## src/rtl/delay_sched_pkg.sv

```systemverilog
// Shared definitions for the RAM-backed delay line scheduler.
// The traceback controller reuses the same state encoding and default address width.
package delay_sched_pkg;

  localparam int DATA_WIDTH_DEF = 12;
  localparam int ADDR_WIDTH_DEF = 6;

  typedef enum logic [1:0] {
    ST_IDLE  = 2'd0,
    ST_RUN   = 2'd1,
    ST_DRAIN = 2'd2
  } state_e;

endpackage

```

## src/rtl/delay_sched_dp_ram.sv

```systemverilog
// Simple dual-port RAM: one write port and one registered read-first read port.
module dp_ram #(
  parameter int Data_Width = 12,
  parameter int Addr_Width = 6
) (
  input  logic                  clk,
  input  logic                  we,
  input  logic [Addr_Width-1:0] waddr,
  input  logic [Data_Width-1:0] wdata,
  input  logic                  re,
  input  logic [Addr_Width-1:0] raddr,
  output logic [Data_Width-1:0] rdata
);

  logic [Data_Width-1:0] mem [2**Addr_Width];
  logic [Data_Width-1:0] rdata_q;

  // A read of the address being written returns the old contents.
  always_ff @(posedge clk) begin
    if (we) mem[waddr] <= wdata;
    if (re) rdata_q <= mem[raddr];
  end

  assign rdata = rdata_q;

endmodule

```

## src/rtl/delay_sched.sv

```systemverilog
// Programmable-depth sample delay line: scheduler FSM, pointers and output stage
// around a dual-port RAM, with valid/ready on both sides and a flush drain.
module delay_sched
  import delay_sched_pkg::*;
#(
  parameter int Data_Width = DATA_WIDTH_DEF,
  parameter int Addr_Width = ADDR_WIDTH_DEF
) (
  input  logic                  mclk,
  input  logic                  rst,
  input  logic                  cfg_load,
  input  logic [Addr_Width-1:0] cfg_delay,
  output logic                  cfg_err,
  input  logic                  flush,
  input  logic                  in_valid,
  input  logic [Data_Width-1:0] in_data,
  output logic                  in_ready,
  output logic                  out_valid,
  output logic [Data_Width-1:0] out_data,
  input  logic                  out_ready,
  output logic                  busy,
  output logic [1:0]            state_o
);

  state_e                state_q, state_d;
  logic [Addr_Width-1:0] wp_q, wp_d;
  logic [Addr_Width-1:0] fill_q, fill_d;
  logic [Addr_Width-1:0] dly_q, dly_d;
  logic [Addr_Width-1:0] pend_q, pend_d;
  logic                  out_valid_q, out_valid_d;
  logic                  zero_q, zero_d;
  logic                  cfg_err_q, cfg_err_d;

  logic                  slot_free, in_fire, cfg_ok;
  logic                  ram_we, ram_re;
  logic [Addr_Width-1:0] ram_raddr, fill_eff, dly_eff;
  logic [Data_Width-1:0] ram_rdata;

  assign slot_free = !out_valid_q || out_ready;
  assign in_ready  = (state_q == ST_RUN) && slot_free;
  assign in_fire   = in_valid && in_ready;
  assign cfg_ok    = cfg_load && (cfg_delay != '0) &&
                     ((state_q == ST_IDLE) ||
                      ((state_q == ST_RUN) && (fill_q == '0) && !out_valid_q));

  always_comb begin
    state_d     = state_q;
    wp_d        = wp_q;
    fill_d      = fill_q;
    dly_d       = dly_q;
    pend_d      = pend_q;
    out_valid_d = out_valid_q && !out_ready;
    zero_d      = zero_q;
    cfg_err_d   = cfg_load && !cfg_ok;
    ram_we      = 1'b0;
    ram_re      = 1'b0;
    ram_raddr   = wp_q - dly_q;
    fill_eff    = fill_q;
    dly_eff     = dly_q;

    // A sample accepted alongside a new configuration already uses the new delay.
    if (cfg_ok) begin
      dly_d    = cfg_delay;
      fill_d   = '0;
      state_d  = ST_RUN;
      fill_eff = '0;
      dly_eff  = cfg_delay;
    end

    case (state_q)
      ST_RUN: begin
        if (in_fire) begin
          ram_we      = 1'b1;
          ram_re      = 1'b1;
          ram_raddr   = wp_q - dly_eff;
          out_valid_d = 1'b1;
          zero_d      = (fill_eff < dly_eff);
          wp_d        = wp_q + 1'b1;
          if (fill_eff < dly_eff) fill_d = fill_eff + 1'b1;
        end
        if (flush && !cfg_ok) begin
          state_d = ST_DRAIN;
          pend_d  = fill_d;
        end
      end
      ST_DRAIN: begin
        if (slot_free) begin
          if (pend_q != '0) begin
            ram_re      = 1'b1;
            ram_raddr   = wp_q - pend_q;
            out_valid_d = 1'b1;
            zero_d      = 1'b0;
            pend_d      = pend_q - 1'b1;
          end else begin
            fill_d  = '0;
            state_d = ST_RUN;
          end
        end
      end
      default: ;
    endcase
  end

  always_ff @(posedge mclk or negedge rst) begin
    if (!rst) begin
      state_q     <= ST_IDLE;
      wp_q        <= '0;
      fill_q      <= '0;
      dly_q       <= Addr_Width'(1);
      pend_q      <= '0;
      out_valid_q <= 1'b0;
      zero_q      <= 1'b1;
      cfg_err_q   <= 1'b0;
    end else begin
      state_q     <= state_d;
      wp_q        <= wp_d;
      fill_q      <= fill_d;
      dly_q       <= dly_d;
      pend_q      <= pend_d;
      out_valid_q <= out_valid_d;
      zero_q      <= zero_d;
      cfg_err_q   <= cfg_err_d;
    end
  end

  dp_ram #(
    .Data_Width(Data_Width),
    .Addr_Width(Addr_Width)
  ) u_ram (
    .clk  (mclk),
    .we   (ram_we),
    .waddr(wp_q),
    .wdata(in_data),
    .re   (ram_re),
    .raddr(ram_raddr),
    .rdata(ram_rdata)
  );

  // The mask flag stands in zeros until D samples have been written.
  assign out_data  = zero_q ? '0 : ram_rdata;
  assign out_valid = out_valid_q;
  assign cfg_err   = cfg_err_q;
  assign busy      = (state_q == ST_DRAIN);
  assign state_o   = state_q;

endmodule

```

## config.mk

```make
export PLATFORM = asap7
export DESIGN_NAME = delay_sched
export DESIGN_NICKNAME = d
export VERILOG_FILES = /design/src/rtl/delay_sched_pkg.sv /design/src/rtl/delay_sched_dp_ram.sv /design/src/rtl/delay_sched.sv
export SDC_FILE = /design/constraint.sdc
export NUM_CORES = 1
export LEC_CHECK = 0
export BUFFER_PORTS_ARGS = -buffer_cell BUFx2_ASAP7_75t_R
export CAP_MARGIN = 20
export CORE_ASPECT_RATIO = 0.75
export CORE_MARGIN = 0.75
export CORE_UTILIZATION = 48
export CORNER = TC
export CTS_CLUSTER_SIZE = 10
export DETAILED_ROUTE_END_ITERATION = 10
export PLACE_DENSITY = 0.67
export REMOVE_ABC_BUFFERS = 1
export SETUP_SLACK_MARGIN = 40.0
export SLEW_MARGIN = 20
export SYNTH_ARGS = -nofsm -noshare
export SYNTH_HDL_FRONTEND = slang
export SYNTH_HIERARCHICAL = 1
export SYNTH_MINIMUM_KEEP_SIZE = 0
export SYNTH_SLANG_ARGS = --single-unit
```

## constraint.sdc

```tcl
# times in ps, capacitances in fF
create_clock -name mclk -period 650 [get_ports mclk]
set_clock_uncertainty 20 [all_clocks]
set_input_delay 97.5 -clock mclk [delete_from_list [all_inputs] [get_ports mclk]]
set_output_delay 97.5 -clock mclk [all_outputs]
set_load 1 [all_outputs]
```

Word-level counts from Yosys, hierarchy flattened
Memory sizes are Yosys's and may differ from the RTL's. A register that Yosys moved wholly into a read port is not among the register bits. Index checks and enable logic that the tools add are counted.

Bits in registers: 29. Bits in latches: 0. RAM bits: 768. ROM bits: 0. Word-level logic and storage cells: 80. Memories kept: 1.

Memory list: u_ram.mem (words 64, bits a word 12, read ports 1, clocked after memory_dff 1, wr ports 1, RTL line delay_sched_dp_ram.sv:15) `logic [Data_Width-1:0] mem [2**Addr_Width];`.

$add $sub $neg: 6. $mul: 0. Div/mod/pow operators: 0. $lt $le $gt $ge: 1. Eq/ne operators: 6. Shift-type cells: 0. Multiplexer cells: 36. Bitwise logic cells: 0. Reductions and logical operators: 22.

Operator list (count): 6-bit 2-to-1 mux (12); 6-bit one-hot mux with 2 select lines (3); 6-bit subtractor (3); 6-bit by 1-bit adder with 6-bit output, second input constant (2); 1-bit 2-to-1 mux (12); 12-bit 2-to-1 mux (1); 6-bit nonzero test (2); 1-bit logical AND (9); 2-bit 2-to-1 mux (4); 4-bit AND reduction (2); 6-bit logical NOT (1); 6-bit < comparator (1); 2-bit by 1-bit inequality test with 1-bit output, second input constant (3); 1-bit one-hot mux with 2 select lines (3); 6-bit by 1-bit subtractor with 6-bit output, second input constant (1); 2-bit one-hot mux with 2 select lines (1); 1-bit logical NOT (3); 2-bit by 1-bit == test with 1-bit output, second input constant (1); 2-bit == test, second input constant (1); 2-bit logical NOT (1); 1-bit logical OR (2); 2-bit inequality test, second input constant (1); 2-bit AND reduction (1); 2-bit nonzero test (1).

Depth between registers and ports, before layout
Word-level depth: 11. Depth in mapped cells: 21. Mapped depth without buffers: 17.

Hierarchy
The synthesis kept the hierarchy.

By module, submodules not included: dp_ram (times used 1, cells each 4234, area an instance 527.096 um2, sequential area each 227.448 um2); delay_sched (times used 1, cells each 280, area an instance 36.669 um2, sequential area each 10.993 um2).

Least setup slack after synthesis
Ideal clock, no wire load.

Path kind: input to register. From: input port cfg_delay[2]. To: register u_ram.rdata_q[10], in the netlist u_ram/rdata[10], read port of u_ram.mem. Setup time: 6.3 ps. Arrival time: 658.8 ps. Setup slack: -35.1 ps. Stages: 19. Path through: OR3x1 > OA21x2 > BUFx3 > NAND2x2 > AO21x1 > BUFx2 > AND2x2 > FAx1 > FAx1 > INVx1 > AO221x1 > INVx1 > BUFx2 > OA211x2 > OA21x2 > OR4x1 > AO21x1 > OA211x2 > OA222x2.

Cells in the longest elaborated chain, start to end: 7.

RTL lines: start: declaration (RTL line delay_sched.sv:12) `input logic [Addr_Width-1:0] cfg_delay,`; 6-bit nonzero test (RTL line delay_sched.sv:42) `assign cfg_ok = cfg_load && (cfg_delay != '0) &&`; 1-bit logical AND (2 in a row) (RTL line delay_sched.sv:42); 6-bit 2-to-1 mux *; 6-bit subtractor * (RTL line delay_sched.sv:75) `ram_raddr = wp_q - dly_eff;`; 6-bit 2-to-1 mux * (RTL line delay_sched.sv:72) `if (in_fire) begin`; 6-bit one-hot mux with 2 select lines * (RTL line delay_sched.sv:70) `case (state_q)`; via ram_raddr[2] (RTL line delay_sched.sv:36) `logic [Addr_Width-1:0] ram_raddr, fill_eff, dly_eff;`; end: declaration (RTL line delay_sched_dp_ram.sv:16) `logic [Data_Width-1:0] rdata_q;`.

The timed path passes the listed nets; every way through them passes the cells marked *. A chain may end at the register's enable or synchronous reset.

Worst setup path in the final report
From: register fill_q[0]. To: register u_ram.rdata_q[11], in the netlist u_ram/rdata[11], read port of u_ram.mem.

Cells in the longest elaborated chain, start to end: 9.

RTL lines: start: declaration (RTL line delay_sched.sv:27) `logic [Addr_Width-1:0] fill_q, fill_d;`; start signal: assignment (RTL line delay_sched.sv:117) `fill_q <= fill_d;`; 6-bit logical NOT (RTL line delay_sched.sv:44) `((state_q == ST_RUN) && (fill_q == '0) && !out_valid_q));`; 1-bit logical AND (2 in a row) (RTL line delay_sched.sv:44); 1-bit logical OR (RTL line delay_sched.sv:43) `((state_q == ST_IDLE) ||`; 1-bit logical AND (RTL line delay_sched.sv:42); 6-bit 2-to-1 mux; 6-bit subtractor (RTL line delay_sched.sv:75); 6-bit 2-to-1 mux (RTL line delay_sched.sv:72); 6-bit one-hot mux with 2 select lines (RTL line delay_sched.sv:70); via ram_raddr[2] (RTL line delay_sched.sv:36).

The timed path passes the listed nets, and every way through them passes these cells.

==> summary.md <==
| Metric | Value |
|---|---|
| Area of placed instances | 562.4 um2 |
| Cells on Worst Hold Path | 3 |
| Share of cells above drive strength 1 | about a quarter |
| Largest net degree at the start of global routing | 65 |
| Unrepaired setup endpoints after global routing | yes |
| Number of inserted diodes | 0 |
| Total I/O pin count | 42 |
| Hold WC Path Type | primary input to flop |
| Share of the synthesized area in the top cell type | 40.34% |
| Initial standard-cell utilization of the core | roughly 48% |
| DRT Wirelength | 13,560 um |
| Die Span X | 41.07 um |
| Biggest fanout along the worst timing path | 40 |
| CTS tree | built |
| Grt peak-use layer | M2 |
| Ys async rst share | 3.585% |
| Global-route wire length before repair | 19,770 um |
| Synthesized netlist cell count | roughly 4.5k |
| Worst relative slew slack | 24.07% |
| Worst IR Drop VDD | 0.009800 V |
| HPWL Detailed | 8654 um |
| Layout Area Growth over Synthesis | 5.723% |
| Combined area of all synthesized cells | 563.8 um2 |
| Worst R2R Setup Slack | -7 ps |
| Clk slew on worst S/H paths | roughly 12 ps |
| Deepest level of the CTS H-tree | 3 |
| Worst slew pin tran | around 240 ps |
| Die outline area | 1281 um2 |
| Global routing M2 resource utilization | 32.60% |
| TritonCTS Buffers | 90 |
| Detailed Routing Iterations Pass 1 | 5 |
| Proportion of synthesized chip area in sequential cells | 42.29% |
| Endpoint of the worst register-to-register path | u_ram/rdata[11]$_DFFE_PP_ |
| Total leakage power | ~570 nW |
| GPL Wtd Cong | between 0.5 and 0.6 |
| Total Power | 0.007923 W |
| Arrival time worst endpoint | 730 ps |
| Overall global routing resource usage | 12.39% |
| Slack of the critical path | -6.865 ps |
| Status | finished, violations left |
| Clk sink count | 809 |
| M4 track demand over resource in global routing | 3.425% |
| Net count reported at finish | 4,479 |
| Later-pin clock latency in the skew report | 106 ps |
| FP Rows | 109 |
| CTS root buf | BUFx8_ASAP7_75t_R |
| Count of different cell masters after synthesis | 45 |
| Vias per std cell | 8.291 |
| Number of remaining DRC errors | 0 |
| Main flop type after synthesis | DFFHQNx1_ASAP7_75t_R |
| R2R Path Start | fill_q[0]$_DFF_PN0_ |
| Power per cell area | between 10,000 and 15,000 nW/um2 |
| Routed WL per cell | ~2.9 um |
| Number of global-route vias before repair | 32.70k |
| Launch instance of the worst min-delay path | cfg_load |
| Failing checks | negative setup slack |
| Final core area utilization | ~51% |
| Post-synthesis sequential element count | 809 |
| FILL cells | 5,729 |
| Routed Antenna Nets | 0 |
| Yosys warning total | 33 |
| Tightest hold margin | between 10 and 15 ps |
| Cell type with the largest total area after synthesis | DFFHQNx1_ASAP7_75t_R |
| Maximum achievable frequency | 1522 MHz |
| Via total after detailed routing | between 30k and 40k |
| Non-Filler Cell Area, Final | around 600 um2 |
| Final-report setup violation count | 6 |
| Type of origin of the critical path | flop |
| Start point of the critical path | fill_q[0]$_DFF_PN0_ |
| Chip height | 31.18 um |
| M3 demand-to-capacity share in global routing | 22.99% |
| Path depth of the worst reg2reg path | 17 |
| Accumulated negative setup slack | -15.76 ps |
| Maxcap violations | 0 |
| Cell types with the largest area share after synthesis | DFFHQNx1_ASAP7_75t_R, AO21x1_ASAP7_75t_R, NAND2x1_ASAP7_75t_R |
| Crit. End Element | flop |
| Fin. Hold Viols | 0 |
| End point of the worst hold path | cfg_err$_DFF_PN0_ |
| Number of violations reported at the end of detailed-routing iteration 0 | 887 |
| Maximum clock path buffer count | 3 |
| Sum of overflow across all layers after global routing | 0 |
| Worst setup path class | flop to flop |
| Total of buffers placed on input and output ports | 41 |
| Crit path required time | between 700 and 800 ps |
| Max-slew violation count | 0 |
| Final Critical Period | 656.9 ps |
| Post-Syn Area per Cell | 0.1249 um2 |
| Final cycle utilization of the critical path | 101.1% |
| Floorplan Core Area | about 1200 um2 |
-- cell usage after synthesis, types with 3 or more instances --
cell	number
XOR2x2_ASAP7_75t_R	5
BUFx3_ASAP7_75t_R	35
OAI21x1_ASAP7_75t_R	7
OAI22x1_ASAP7_75t_R	6
OR3x1_ASAP7_75t_R	34
BUFx12f_ASAP7_75t_R	5
OR2x2_ASAP7_75t_R	21
AOI21x1_ASAP7_75t_R	8
AND5x1_ASAP7_75t_R	3
AO221x1_ASAP7_75t_R	7
AOI211x1_ASAP7_75t_R	6
OR4x1_ASAP7_75t_R	86
DFFASRHQNx1_ASAP7_75t_R	29
NAND2x1_ASAP7_75t_R	550
AND3x1_ASAP7_75t_R	120
AND4x1_ASAP7_75t_R	15
OA211x2_ASAP7_75t_R	377
AO21x1_ASAP7_75t_R	670
NOR2x1_ASAP7_75t_R	509
BUFx2_ASAP7_75t_R	373
INVx1_ASAP7_75t_R	413
AO32x1_ASAP7_75t_R	4
OA21x2_ASAP7_75t_R	310
BUFx6f_ASAP7_75t_R	5
DFFHQNx1_ASAP7_75t_R	780
AND2x2_ASAP7_75t_R	76
XNOR2x2_ASAP7_75t_R	18
OA33x2_ASAP7_75t_R	7
MAJx2_ASAP7_75t_R	6
FAx1_ASAP7_75t_R	9
-- worst max-delay path by stage --
| stage | cells after the start | endpoint | slack [ps] |
|---|---|---|---|
| 2_1_floorplan | 15 | u_ram/rdata[6]$_DFFE_PP_ | -3421 |
| 3_3_place_gp | 18 | u_ram/rdata[0]$_DFFE_PP_ | -36 |
| 3_5_place_dp | 18 | u_ram/rdata[7]$_DFFE_PP_ | -35 |
| 4_1_cts | 17 | u_ram/rdata[0]$_DFFE_PP_ | 0.04 |
| 5_1_grt | 18 | u_ram/rdata[7]$_DFFE_PP_ | -17 |
| 6_report | 17 | u_ram/rdata[11]$_DFFE_PP_ | -7 |
-- per-stage QoR --
step / instances / setup WS (ps)
after global placement: 4610 / -36.47
after global routing: 4731 / -16.62
final: 4731 / -6.865
after CTS: 4727 / 0.03952
after detailed placement: 4610 / -35.44
after floorplan: 4124 / -3421
-- cell families after synthesis --
| kind of cell | after synthesis | synth area share (%) |
|---|---|---|
| AO/OA/AOI/OAI | 1412 | 25.20 |
| flip-flops | 809 | 42.29 |
| adder cells (fa/ha/maj) | 15 | 0.4655 |
| other | 1 | 0.007759 |
| AND/OR/NAND/NOR | 1419 | 22.34 |
| XOR/XNOR | 25 | 0.7164 |
| buffers and inverters | 833 | 8.974 |
-- power breakdown --
part	switching, W	total (W)	internal (W)
sequential	0.0000435	0.00163	0.00158
combinational	0.00236	0.00475	0.00238
clock	0.000593	0.00155	0.000957
total	0.00300	0.00792	0.00492
-- placed cells by master (no fill, tap or decap), drive strengths merged, types with 2 or more instances in the layout --
cell       instances
DFFHQN           780
AO21             671
NAND2            552
NOR2             509
INV              416
OA211            377
BUF              333
OA21             310
AND3             120
OR4               86
AND2              77
OR3               34
DFFASRHQN         29
TIEHI             29
OR2               21
XNOR2             20
AND4              15
FA                 9
AOI21              8
OAI21              7
OA33               7
AO221              7
MAJ                6
AOI211             6
OAI22              6
XOR2               5
AO32               4
AND5               3
OA22               2
AOI221             2
OA222              2
-- layer usage --
metal | vias up | wire [um]
M5 | 0 | 230
M7 | - | 0
M1 | 14770 | -
M4 | 219 | 1589
M6 | 0 | 0
M2 | 21700 | 5726
M3 | 2538 | 6009
-- flip-flops by register name (all words and copies together), names as in the netlist --
| signal | count |
|---|---|
| state_o | 2 |
| pend_q | 6 |
| u_ram/mem | 768 |
| dly_q | 6 |
| u_ram/rdata | 12 |
| out_valid | 1 |
| fill_q | 6 |
| zero_q | 1 |
| wp_q | 6 |
| cfg_err | 1 |
-- critical path, stage by stage (launching register included) --
cell	delay, ps
DFFASRHQNx1_ASAP7_75t_R	66
AND4x1_ASAP7_75t_R	37
AO21x2_ASAP7_75t_R	29
AND3x1_ASAP7_75t_R	28
AO21x1_ASAP7_75t_R	19
AND2x2_ASAP7_75t_R	23
FAx1_ASAP7_75t_R	26
FAx1_ASAP7_75t_R	59
INVx1_ASAP7_75t_R	14
AO221x2_ASAP7_75t_R	42
BUFx6f_ASAP7_75t_R	24
NOR2x2_ASAP7_75t_R	17
BUFx12f_ASAP7_75t_R	25
OA211x2_ASAP7_75t_R	58
OR4x1_ASAP7_75t_R	43
AO21x1_ASAP7_75t_R	25
OA211x2_ASAP7_75t_R	35
OA222x2_ASAP7_75t_R	30
-- layout make-up --
type | count | area (um2) | share of cell area, %
multi-input combinational | 2871 | 275.1 | 46.15
sequential | 809 | 238.4 | 40.00
clock buffer | 103 | 29.74 | 4.990
timing repair buffer | 230 | 25.00 | 4.195
inverter | 415 | 18.41 | 3.090
tap | 273 | 7.961 | 1.336
tie | 29 | 1.268 | 0.2128
clock inverter | 1 | 0.1458 | 0.02446
-- repair_timing --
action	in CTS	in global routing
hold endpoints to repair	31	4
resized for setup	21	26
setup buffers	6	2
hold buffers	5	1
pin swaps	5	16
endpoints found under the setup margin	12	12
gates cloned	2	1
Power figures use the tool's default switching activity.
